--- src/rtl/layer_sequencer_if.sv ---
// Bus bundle between the layer sequencer (master) and the convolution datapath (slave).
// Carries the layer handshake inputs and every datapath strobe and address.
interface layer_sequencer_if #(
  parameter int ADDR_WIDTH_IA  = 11,
  parameter int WTS_ADDR_WIDTH = 6,
  parameter int RAM_ADDR_WIDTH = 5
);
  logic                      start;
  logic                      pool_en;
  logic [ADDR_WIDTH_IA-1:0]  base_ia;
  logic                      abort;
  logic                      pool_done;
  logic                      enable_wts_rom;
  logic [WTS_ADDR_WIDTH-1:0] wts_bram_addr;
  logic                      wts_rf_enable;
  logic                      addr_bram_enable;
  logic [ADDR_WIDTH_IA-1:0]  address_ia;
  logic                      addr_rf_enable;
  logic                      accumulator_reset;
  logic                      adder_enable;
  logic                      accumulator_enable;
  logic [RAM_ADDR_WIDTH-1:0] ram_address;
  logic                      ram_we;
  logic                      busy;
  logic                      done;

  modport master (
    input  start, pool_en, base_ia, abort, pool_done,
    output enable_wts_rom, wts_bram_addr, wts_rf_enable,
           addr_bram_enable, address_ia, addr_rf_enable,
           accumulator_reset, adder_enable, accumulator_enable,
           ram_address, ram_we, busy, done
  );

  modport slave (
    output start, pool_en, base_ia, abort, pool_done,
    input  enable_wts_rom, wts_bram_addr, wts_rf_enable,
           addr_bram_enable, address_ia, addr_rf_enable,
           accumulator_reset, adder_enable, accumulator_enable,
           ram_address, ram_we, busy, done
  );
endinterface

--- src/rtl/layer_sequencer.sv ---
// Per-layer control sequencer: walks output pixels, channels and taps, driving
// weight/activation fetches, MAC steps, optional pooling wait and output writes.
module layer_sequencer #(
  parameter int ADDR_WIDTH_IA  = 11,
  parameter int WTS_ADDR_WIDTH = 6,
  parameter int RAM_ADDR_WIDTH = 5,
  parameter int NUM_CH         = 4,
  parameter int TAPS           = 9,
  parameter int NUM_OUT        = 8
) (
  input logic               clock,
  input logic               reset,
  layer_sequencer_if.master bus
);
  localparam int T_W = (TAPS > 1) ? $clog2(TAPS) : 1;
  localparam int C_W = (NUM_CH > 1) ? $clog2(NUM_CH) : 1;
  localparam int O_W = RAM_ADDR_WIDTH;
  localparam logic [T_W-1:0] T_LAST = T_W'(TAPS - 1);
  localparam logic [C_W-1:0] C_LAST = C_W'(NUM_CH - 1);
  localparam logic [O_W-1:0] O_LAST = O_W'(NUM_OUT - 1);
  localparam logic [WTS_ADDR_WIDTH-1:0] W_TAPS = WTS_ADDR_WIDTH'(TAPS);

  typedef enum logic [3:0] {
    IDLE      = 4'd0,
    ACC_CLR   = 4'd1,
    LOAD      = 4'd2,
    FETCH     = 4'd3,
    DRAIN     = 4'd4,
    MAC       = 4'd5,
    POOL_WAIT = 4'd6,
    WRITE     = 4'd7,
    DONE      = 4'd8
  } state_t;

  state_t                   state_r, state_s;
  logic [T_W-1:0]           t_r, t_s;
  logic [C_W-1:0]           c_r, c_s;
  logic [O_W-1:0]           o_r, o_s;
  logic [ADDR_WIDTH_IA-1:0] ptr_r, ptr_s;
  logic                     pool_r, pool_s;

  logic                      en_wts_r, en_wts_s, wts_rf_r;
  logic [WTS_ADDR_WIDTH-1:0] wts_addr_r, wts_addr_s;
  logic                      en_addr_r, en_addr_s, addr_rf_r;
  logic [ADDR_WIDTH_IA-1:0]  address_r, address_s;
  logic                      acc_rst_r, acc_rst_s;
  logic                      mac_r, mac_s;
  logic [RAM_ADDR_WIDTH-1:0] ram_addr_r, ram_addr_s;
  logic                      ram_we_r, ram_we_s;
  logic                      busy_r, busy_s;
  logic                      done_r, done_s;

  // Next-state and counter update; abort overrides every state, including a start in IDLE.
  always_comb begin
    state_s = state_r;
    t_s     = t_r;
    c_s     = c_r;
    o_s     = o_r;
    ptr_s   = ptr_r;
    pool_s  = pool_r;
    if (bus.abort) begin
      state_s = IDLE;
      t_s     = '0;
      c_s     = '0;
      o_s     = '0;
    end else begin
      case (state_r)
        IDLE: begin
          if (bus.start) begin
            state_s = ACC_CLR;
            pool_s  = bus.pool_en;
            ptr_s   = bus.base_ia;
            t_s     = '0;
            c_s     = '0;
            o_s     = '0;
          end else begin
            state_s = IDLE;
          end
        end
        ACC_CLR: begin
          c_s     = '0;
          t_s     = '0;
          state_s = LOAD;
        end
        LOAD: begin
          if (t_r == T_LAST) begin
            t_s     = '0;
            state_s = FETCH;
          end else begin
            t_s = t_r + T_W'(1'b1);
          end
        end
        FETCH: begin
          // The activation pointer free-runs across pixels and wraps naturally.
          ptr_s = ptr_r + ADDR_WIDTH_IA'(1'b1);
          if (t_r == T_LAST) begin
            t_s     = '0;
            state_s = DRAIN;
          end else begin
            t_s = t_r + T_W'(1'b1);
          end
        end
        DRAIN: state_s = MAC;
        MAC: begin
          if (c_r < C_LAST) begin
            c_s     = c_r + C_W'(1'b1);
            state_s = LOAD;
          end else if (pool_r) begin
            state_s = POOL_WAIT;
          end else begin
            state_s = WRITE;
          end
        end
        POOL_WAIT: begin
          if (bus.pool_done) begin
            state_s = WRITE;
          end else begin
            state_s = POOL_WAIT;
          end
        end
        WRITE: begin
          if (o_r < O_LAST) begin
            o_s     = o_r + O_W'(1'b1);
            state_s = ACC_CLR;
          end else begin
            state_s = DONE;
          end
        end
        DONE: state_s = IDLE;
        default: begin
          state_s = IDLE;
          t_s     = '0;
          c_s     = '0;
          o_s     = '0;
        end
      endcase
    end
  end

  // Output values for the state about to be entered, so the registers line up with it.
  always_comb begin
    en_wts_s  = (state_s == LOAD);
    en_addr_s = (state_s == FETCH);
    acc_rst_s = (state_s == ACC_CLR);
    mac_s     = (state_s == MAC);
    ram_we_s  = (state_s == WRITE);
    busy_s    = (state_s != IDLE);
    done_s    = (state_s == DONE);
    if (state_s == LOAD) begin
      wts_addr_s = WTS_ADDR_WIDTH'(c_s) * W_TAPS + WTS_ADDR_WIDTH'(t_s);
    end else begin
      wts_addr_s = wts_addr_r;
    end
    if (state_s == FETCH) begin
      address_s = ptr_s;
    end else begin
      address_s = address_r;
    end
    if (state_s == WRITE) begin
      ram_addr_s = o_s;
    end else begin
      ram_addr_s = ram_addr_r;
    end
  end

  // State, loop counters, activation pointer and latched pooling mode.
  always_ff @(posedge clock or negedge reset) begin
    if (!reset) begin
      state_r <= IDLE;
      t_r     <= '0;
      c_r     <= '0;
      o_r     <= '0;
      ptr_r   <= '0;
      pool_r  <= 1'b0;
    end else begin
      state_r <= state_s;
      t_r     <= t_s;
      c_r     <= c_s;
      o_r     <= o_s;
      ptr_r   <= ptr_s;
      pool_r  <= pool_s;
    end
  end

  // Registered outputs; rf enables trail the BRAM enables by the one-cycle read latency.
  always_ff @(posedge clock or negedge reset) begin
    if (!reset) begin
      en_wts_r   <= 1'b0;
      wts_addr_r <= '0;
      wts_rf_r   <= 1'b0;
      en_addr_r  <= 1'b0;
      address_r  <= '0;
      addr_rf_r  <= 1'b0;
      acc_rst_r  <= 1'b0;
      mac_r      <= 1'b0;
      ram_addr_r <= '0;
      ram_we_r   <= 1'b0;
      busy_r     <= 1'b0;
      done_r     <= 1'b0;
    end else begin
      en_wts_r   <= en_wts_s;
      wts_addr_r <= wts_addr_s;
      wts_rf_r   <= bus.abort ? 1'b0 : en_wts_r;
      en_addr_r  <= en_addr_s;
      address_r  <= address_s;
      addr_rf_r  <= bus.abort ? 1'b0 : en_addr_r;
      acc_rst_r  <= acc_rst_s;
      mac_r      <= mac_s;
      ram_addr_r <= ram_addr_s;
      ram_we_r   <= ram_we_s;
      busy_r     <= busy_s;
      done_r     <= done_s;
    end
  end

  assign bus.enable_wts_rom     = en_wts_r;
  assign bus.wts_bram_addr      = wts_addr_r;
  assign bus.wts_rf_enable      = wts_rf_r;
  assign bus.addr_bram_enable   = en_addr_r;
  assign bus.address_ia         = address_r;
  assign bus.addr_rf_enable     = addr_rf_r;
  assign bus.accumulator_reset  = acc_rst_r;
  assign bus.adder_enable       = mac_r;
  assign bus.accumulator_enable = mac_r;
  assign bus.ram_address        = ram_addr_r;
  assign bus.ram_we             = ram_we_r;
  assign bus.busy               = busy_r;
  assign bus.done               = done_r;
endmodule

--- src/flat_wrapper.sv ---
// flat-port wrapper written by rule: the top's interface ports become plain ports
module layer_sequencer_flat 
#(
  parameter int ADDR_WIDTH_IA  = 11,
  parameter int WTS_ADDR_WIDTH = 6,
  parameter int RAM_ADDR_WIDTH = 5,
  parameter int NUM_CH         = 4,
  parameter int TAPS           = 9,
  parameter int NUM_OUT        = 8
)
  (clock, reset, bus_start, bus_pool_en, bus_base_ia, bus_abort, bus_pool_done, bus_enable_wts_rom, bus_wts_bram_addr, bus_wts_rf_enable, bus_addr_bram_enable, bus_address_ia, bus_addr_rf_enable, bus_accumulator_reset, bus_adder_enable, bus_accumulator_enable, bus_ram_address, bus_ram_we, bus_busy, bus_done);
  layer_sequencer_if #(.ADDR_WIDTH_IA(ADDR_WIDTH_IA), .WTS_ADDR_WIDTH(WTS_ADDR_WIDTH), .RAM_ADDR_WIDTH(RAM_ADDR_WIDTH)) bus_i ();
  input logic clock;
  input logic reset;
  input wire logic [$bits(bus_i.start)-1:0] bus_start;
  input wire logic [$bits(bus_i.pool_en)-1:0] bus_pool_en;
  input wire logic [$bits(bus_i.base_ia)-1:0] bus_base_ia;
  input wire logic [$bits(bus_i.abort)-1:0] bus_abort;
  input wire logic [$bits(bus_i.pool_done)-1:0] bus_pool_done;
  output wire logic [$bits(bus_i.enable_wts_rom)-1:0] bus_enable_wts_rom;
  output wire logic [$bits(bus_i.wts_bram_addr)-1:0] bus_wts_bram_addr;
  output wire logic [$bits(bus_i.wts_rf_enable)-1:0] bus_wts_rf_enable;
  output wire logic [$bits(bus_i.addr_bram_enable)-1:0] bus_addr_bram_enable;
  output wire logic [$bits(bus_i.address_ia)-1:0] bus_address_ia;
  output wire logic [$bits(bus_i.addr_rf_enable)-1:0] bus_addr_rf_enable;
  output wire logic [$bits(bus_i.accumulator_reset)-1:0] bus_accumulator_reset;
  output wire logic [$bits(bus_i.adder_enable)-1:0] bus_adder_enable;
  output wire logic [$bits(bus_i.accumulator_enable)-1:0] bus_accumulator_enable;
  output wire logic [$bits(bus_i.ram_address)-1:0] bus_ram_address;
  output wire logic [$bits(bus_i.ram_we)-1:0] bus_ram_we;
  output wire logic [$bits(bus_i.busy)-1:0] bus_busy;
  output wire logic [$bits(bus_i.done)-1:0] bus_done;
  assign bus_i.start = bus_start;
  assign bus_i.pool_en = bus_pool_en;
  assign bus_i.base_ia = bus_base_ia;
  assign bus_i.abort = bus_abort;
  assign bus_i.pool_done = bus_pool_done;
  assign bus_enable_wts_rom = bus_i.enable_wts_rom;
  assign bus_wts_bram_addr = bus_i.wts_bram_addr;
  assign bus_wts_rf_enable = bus_i.wts_rf_enable;
  assign bus_addr_bram_enable = bus_i.addr_bram_enable;
  assign bus_address_ia = bus_i.address_ia;
  assign bus_addr_rf_enable = bus_i.addr_rf_enable;
  assign bus_accumulator_reset = bus_i.accumulator_reset;
  assign bus_adder_enable = bus_i.adder_enable;
  assign bus_accumulator_enable = bus_i.accumulator_enable;
  assign bus_ram_address = bus_i.ram_address;
  assign bus_ram_we = bus_i.ram_we;
  assign bus_busy = bus_i.busy;
  assign bus_done = bus_i.done;
  layer_sequencer #(.ADDR_WIDTH_IA(ADDR_WIDTH_IA), .WTS_ADDR_WIDTH(WTS_ADDR_WIDTH), .RAM_ADDR_WIDTH(RAM_ADDR_WIDTH), .NUM_CH(NUM_CH), .TAPS(TAPS), .NUM_OUT(NUM_OUT)) u_core (.clock(clock), .reset(reset), .bus(bus_i));
endmodule
--- config.mk ---
export PLATFORM = ihp-sg13g2
export DESIGN_NAME = layer_sequencer_flat
export DESIGN_NICKNAME = d
export VERILOG_FILES = /design/src/rtl/layer_sequencer_if.sv /design/src/rtl/layer_sequencer.sv /design/src/flat_wrapper.sv
export SDC_FILE = /design/constraint.sdc
export NUM_CORES = 1
export LEC_CHECK = 0
export BUFFER_PORTS_ARGS = -buffer_cell sg13g2_buf_2
export CORE_UTILIZATION = 62
export DETAILED_ROUTE_END_ITERATION = 6
export PLACE_DENSITY = 0.93
export SYNTH_ARGS = -nofsm -noshare
export SYNTH_HDL_FRONTEND = slang
export SYNTH_SLANG_ARGS = --single-unit
--- constraint.sdc ---
create_clock -name clock -period 3.6 [get_ports clock]
set_input_delay 0.18 -clock clock [delete_from_list [all_inputs] [get_ports clock]]
set_output_delay 0.18 -clock clock [all_outputs]
set_load 0.01 [all_outputs]
==> results.yml <==
logic_synthesis:
  yosysTopAreaCell: "dfrbpq_1"
  syn_avg_cell_area_um2: 17.3
  netlist_area_um2: 5670
  yosys-top-cells-count: "57 x dfrbpq_1, 28 x o21ai_1, 22 x inv_1, 22 x mux2_1, 20 x nand2_1"
  synth.distinct_cells: 36
  yosys_warnings: 1
  synth.top_cell.area_share_pct: 49.2
  ys_seq_area_share_pct: 49.2
  ys_dominant_reg_cell: "dfrbpq_1"
  synthTopCellsByArea: "dfrbpq_1 49%, mux2_1 7.0%, o21ai_1 4.5%"
  syn_nets: 345
  synth_seq_cells: 57
  yosysMostFrequentCell: "dfrbpq_1"
  syn_inst: 328
pwr:
  internal_power_mw: 1.43
  clkPwrFrac_pct: 29.5
  pwr-share-seq_pct: 58.5
  power_leakage_nw: 181
  sw_frac_of_total_pct: 18.8
  comb_power_share_pct: 12.0
  power_density_nw_per_um2: 271
  vdd_drop_max_mv: 3.23
  p_switching_mw: 0.330
sta:
  max_freq_ghz: 0.541
  fin_crit_sh_pct: 51.3
  rsz0062_at_grt: "no"
  drv_slew: 0
  setup_viol: 0
  period_minus_slack_ns: 1.85
  fin_setup_tns_ns: 0
  fanout_violations: 1
  skew_ns: 0.00604
  max_slew_margin_pct: 88.0
  finalHoldViolCount: 0
  tightest_slew_ns: 0.302
die:
  row_count: 24
  dieArea_um2: 17100
  coreArea_um2: 8620
  die_x_um: 131
  taps: 0
  die-height_um: 131
  io_pins: 49
  start_util_pct: 65.8
clock_tree:
  clockBufferDepth: 2
  htree_levels: 4
  cts_setup_buffers: 0
  holdBufCountCts: 1
  cts_root_buffer: "buf_4"
  clk_pin_slew_ns: 0.03
  clock-sinks: 57
  clkLatencyLatePin_ns: 0.33
  post_cts_resized: 0
  cts_inserted_buffers: 17
  cts_tree: "done"
place:
  finalWeightedCongestion: 0.501
  place_hpwl_um: 7970
  portBuffers: 48
final_layout:
  nNetsFinal: 424
  diodes: 0
  fin_util_pct: 75.4
  drive_above_1_share_pct: 19.2
  syn2layout_area_growth_pct: 14.6
worst_setup_path:
  r2r_slack_ns: 1.75
  slowest_delay_ns: 0.27
  crit_path_end_kind: "register"
  critPathSlowestCell: "dfrbpq_1"
  cp.buffers_inverters: 2
  worstPathCellList: "buf_1 -> nor2b_1 -> nand4_1 -> o21ai_1 -> nor4_1 -> nor2_1 -> nand2_2 -> buf_1 -> mux2_1"
  cp_top_family: "simple AND/OR/NAND/NOR gates"
  worstSetupPathType: "reg2reg"
  reg2reg_from: "u_core.state_r[2]"
  crit_fanout: 8
  crit_top_cell: "buf_1"
  crit_arrival_ns: 2.06
  cp-start-kind: "register"
  rr_worst_depth: 9
  worstPathRequired_ns: 3.81
  timing.rr.end: "u_core.bus.address_ia[9]"
routing:
  drc: 0
  drt_iter0_markers: 231
  avgViaCountPerCell: 6.79
  antenna_left: 0
  vias: 2797
  drt_first_pass_iters: 4
  post_drt_wl_per_cell_um: 26.2
  drt-total-wl_um: 10800
global_routing:
  grt_max_degree: 17
  grt_antenna_before_repair: 0
  grt_pass1_wl_um: 17100
  grt_util_all_layers_pct: 8.98
  grt.overflow.total: 0
  grt_pass1_vias: 2711
worst_hold_path:
  hp-class: "in2reg"
  min_from: "bus_pool_en"
  whs_endpoint: "u_core.pool_r"
  hold_depth: 2
status:
  violations: "fanout limit"
  status: "finished with violations"
flow_run:
  cap_violations: 0
==> placed cells by master (no fill, tap or decap), types with 3 or more instances in the layout <==
| cell | count |
|---|---|
| xnor2_1 | 3 |
| dfrbpq_1 | 57 |
| and2_1 | 10 |
| nand2b_1 | 16 |
| inv_1 | 29 |
| nand3_1 | 8 |
| and3_1 | 3 |
| or2_1 | 7 |
| a21o_1 | 6 |
| buf_8 | 16 |
| nand2b_2 | 3 |
| nand4_1 | 10 |
| a221oi_1 | 7 |
| a21oi_1 | 11 |
| xor2_1 | 6 |
| buf_2 | 48 |
| o21ai_1 | 28 |
| nor2_1 | 18 |
| mux2_1 | 22 |
| nand2_1 | 20 |
| a22oi_1 | 19 |
| nor4_1 | 3 |
| buf_1 | 25 |
| nor3_1 | 9 |
| nor2_2 | 6 |
| nor2b_1 | 9 |
| and4_1 | 3 |
==> worst max-delay path by stage <==
stage,startpoint,to,cells past startpoint
finish,u_core.state_r[2],u_core.bus.address_ia[9],9
global route,u_core.bus.done,u_core.bus.address_ia[9],9
CTS,u_core.state_r[2],u_core.bus.address_ia[9],9
detailed placement,u_core.state_r[2],u_core.bus.address_ia[9],9
global placement,u_core.state_r[2],u_core.bus.address_ia[8],9
floorplan,u_core.bus.done,u_core.bus.wts_bram_addr[2],7
==> worst register-to-register path: stages (launching register included) <==
cell and delay, ns:
dfrbpq_1 0.27, buf_1 0.19, nor2b_1 0.17, nand4_1 0.19, o21ai_1 0.09, nor4_1 0.11, nor2_1 0.17, nand2_2 0.19
buf_1 0.20, mux2_1 0.17
==> per-layer routing <==
metal | vias up | wire (um) | global-route usage [%] | share of wire, %
Metal4 | 7 | 1000 | 0.627 | 9.3
Metal2 | 1268 | 5370 | 23.8 | 50
Metal1 | 1363 | - | - | -
Metal3 | 159 | 4350 | 13.0 | 40
Metal5 | - | 53 | 0 | 0.49
==> power by group through the flow <==
stage / clock (mW) / sequential, mW / combinational [mW]
floorplan: 0 / 1.04 / 0.111
global placement: 0 / 1.03 / 0.203
detailed placement: 0 / 1.04 / 0.208
CTS: 0.531 / 1.03 / 0.213
global route: 0.562 / 1.04 / 0.233
finish: 0.520 / 1.03 / 0.211
==> area by class of cell <==
class	instances	area, um2
clock buffers	17	392
fillers	343	2120
clock inverters	7	38.1
multi-input cells	235	2520
flip-flops and latches	57	2790
repair buffers	74	633
inverters	22	120
==> state kept, by name, indices dropped and copies added, names as in the netlist, 2 cells and up <==
name	flops
u_core.state_r	3
u_core.t_r	4
u_core.o_r	5
u_core.bus.wts_bram_addr	6
u_core.bus.ram_address	5
u_core.c_r	2
u_core.bus.address_ia	11
u_core.ptr_r	11
==> metrics by stage <==
step / hold slack, ns / setup WS, ns / total power [mW] / instances / area (um2)
3_5_place_dp: 0.268 / 1.81 / 1.25 / 387 / 6050
3_3_place_gp: 0.262 / 1.90 / 1.24 / 387 / 6050
6_report: 0.0386 / 1.75 / 1.76 / 412 / 6500
2_1_floorplan: 0.264 / 2.22 / 1.15 / 328 / 5670
4_1_cts: 0.0234 / 1.79 / 1.78 / 412 / 6500
5_1_grt: 0.00757 / 1.58 / 1.83 / 412 / 6500
==> logic make-up (layout without fill, tap and decap cells) <==
kind of cell              after synthesis  after routing  synth area share (%)
and+or+nand+nor                       133            133                  22.1
muxes                                  22             22                  7.04
buffers and inverters                  36            120                  6.30
AOI/OAI and AO/OA                      71             71                  13.0
xor gates and xnor gates                9              9                  2.30
DFF                                    57             57                  49.2
Power figures use the tool's default switching activity.
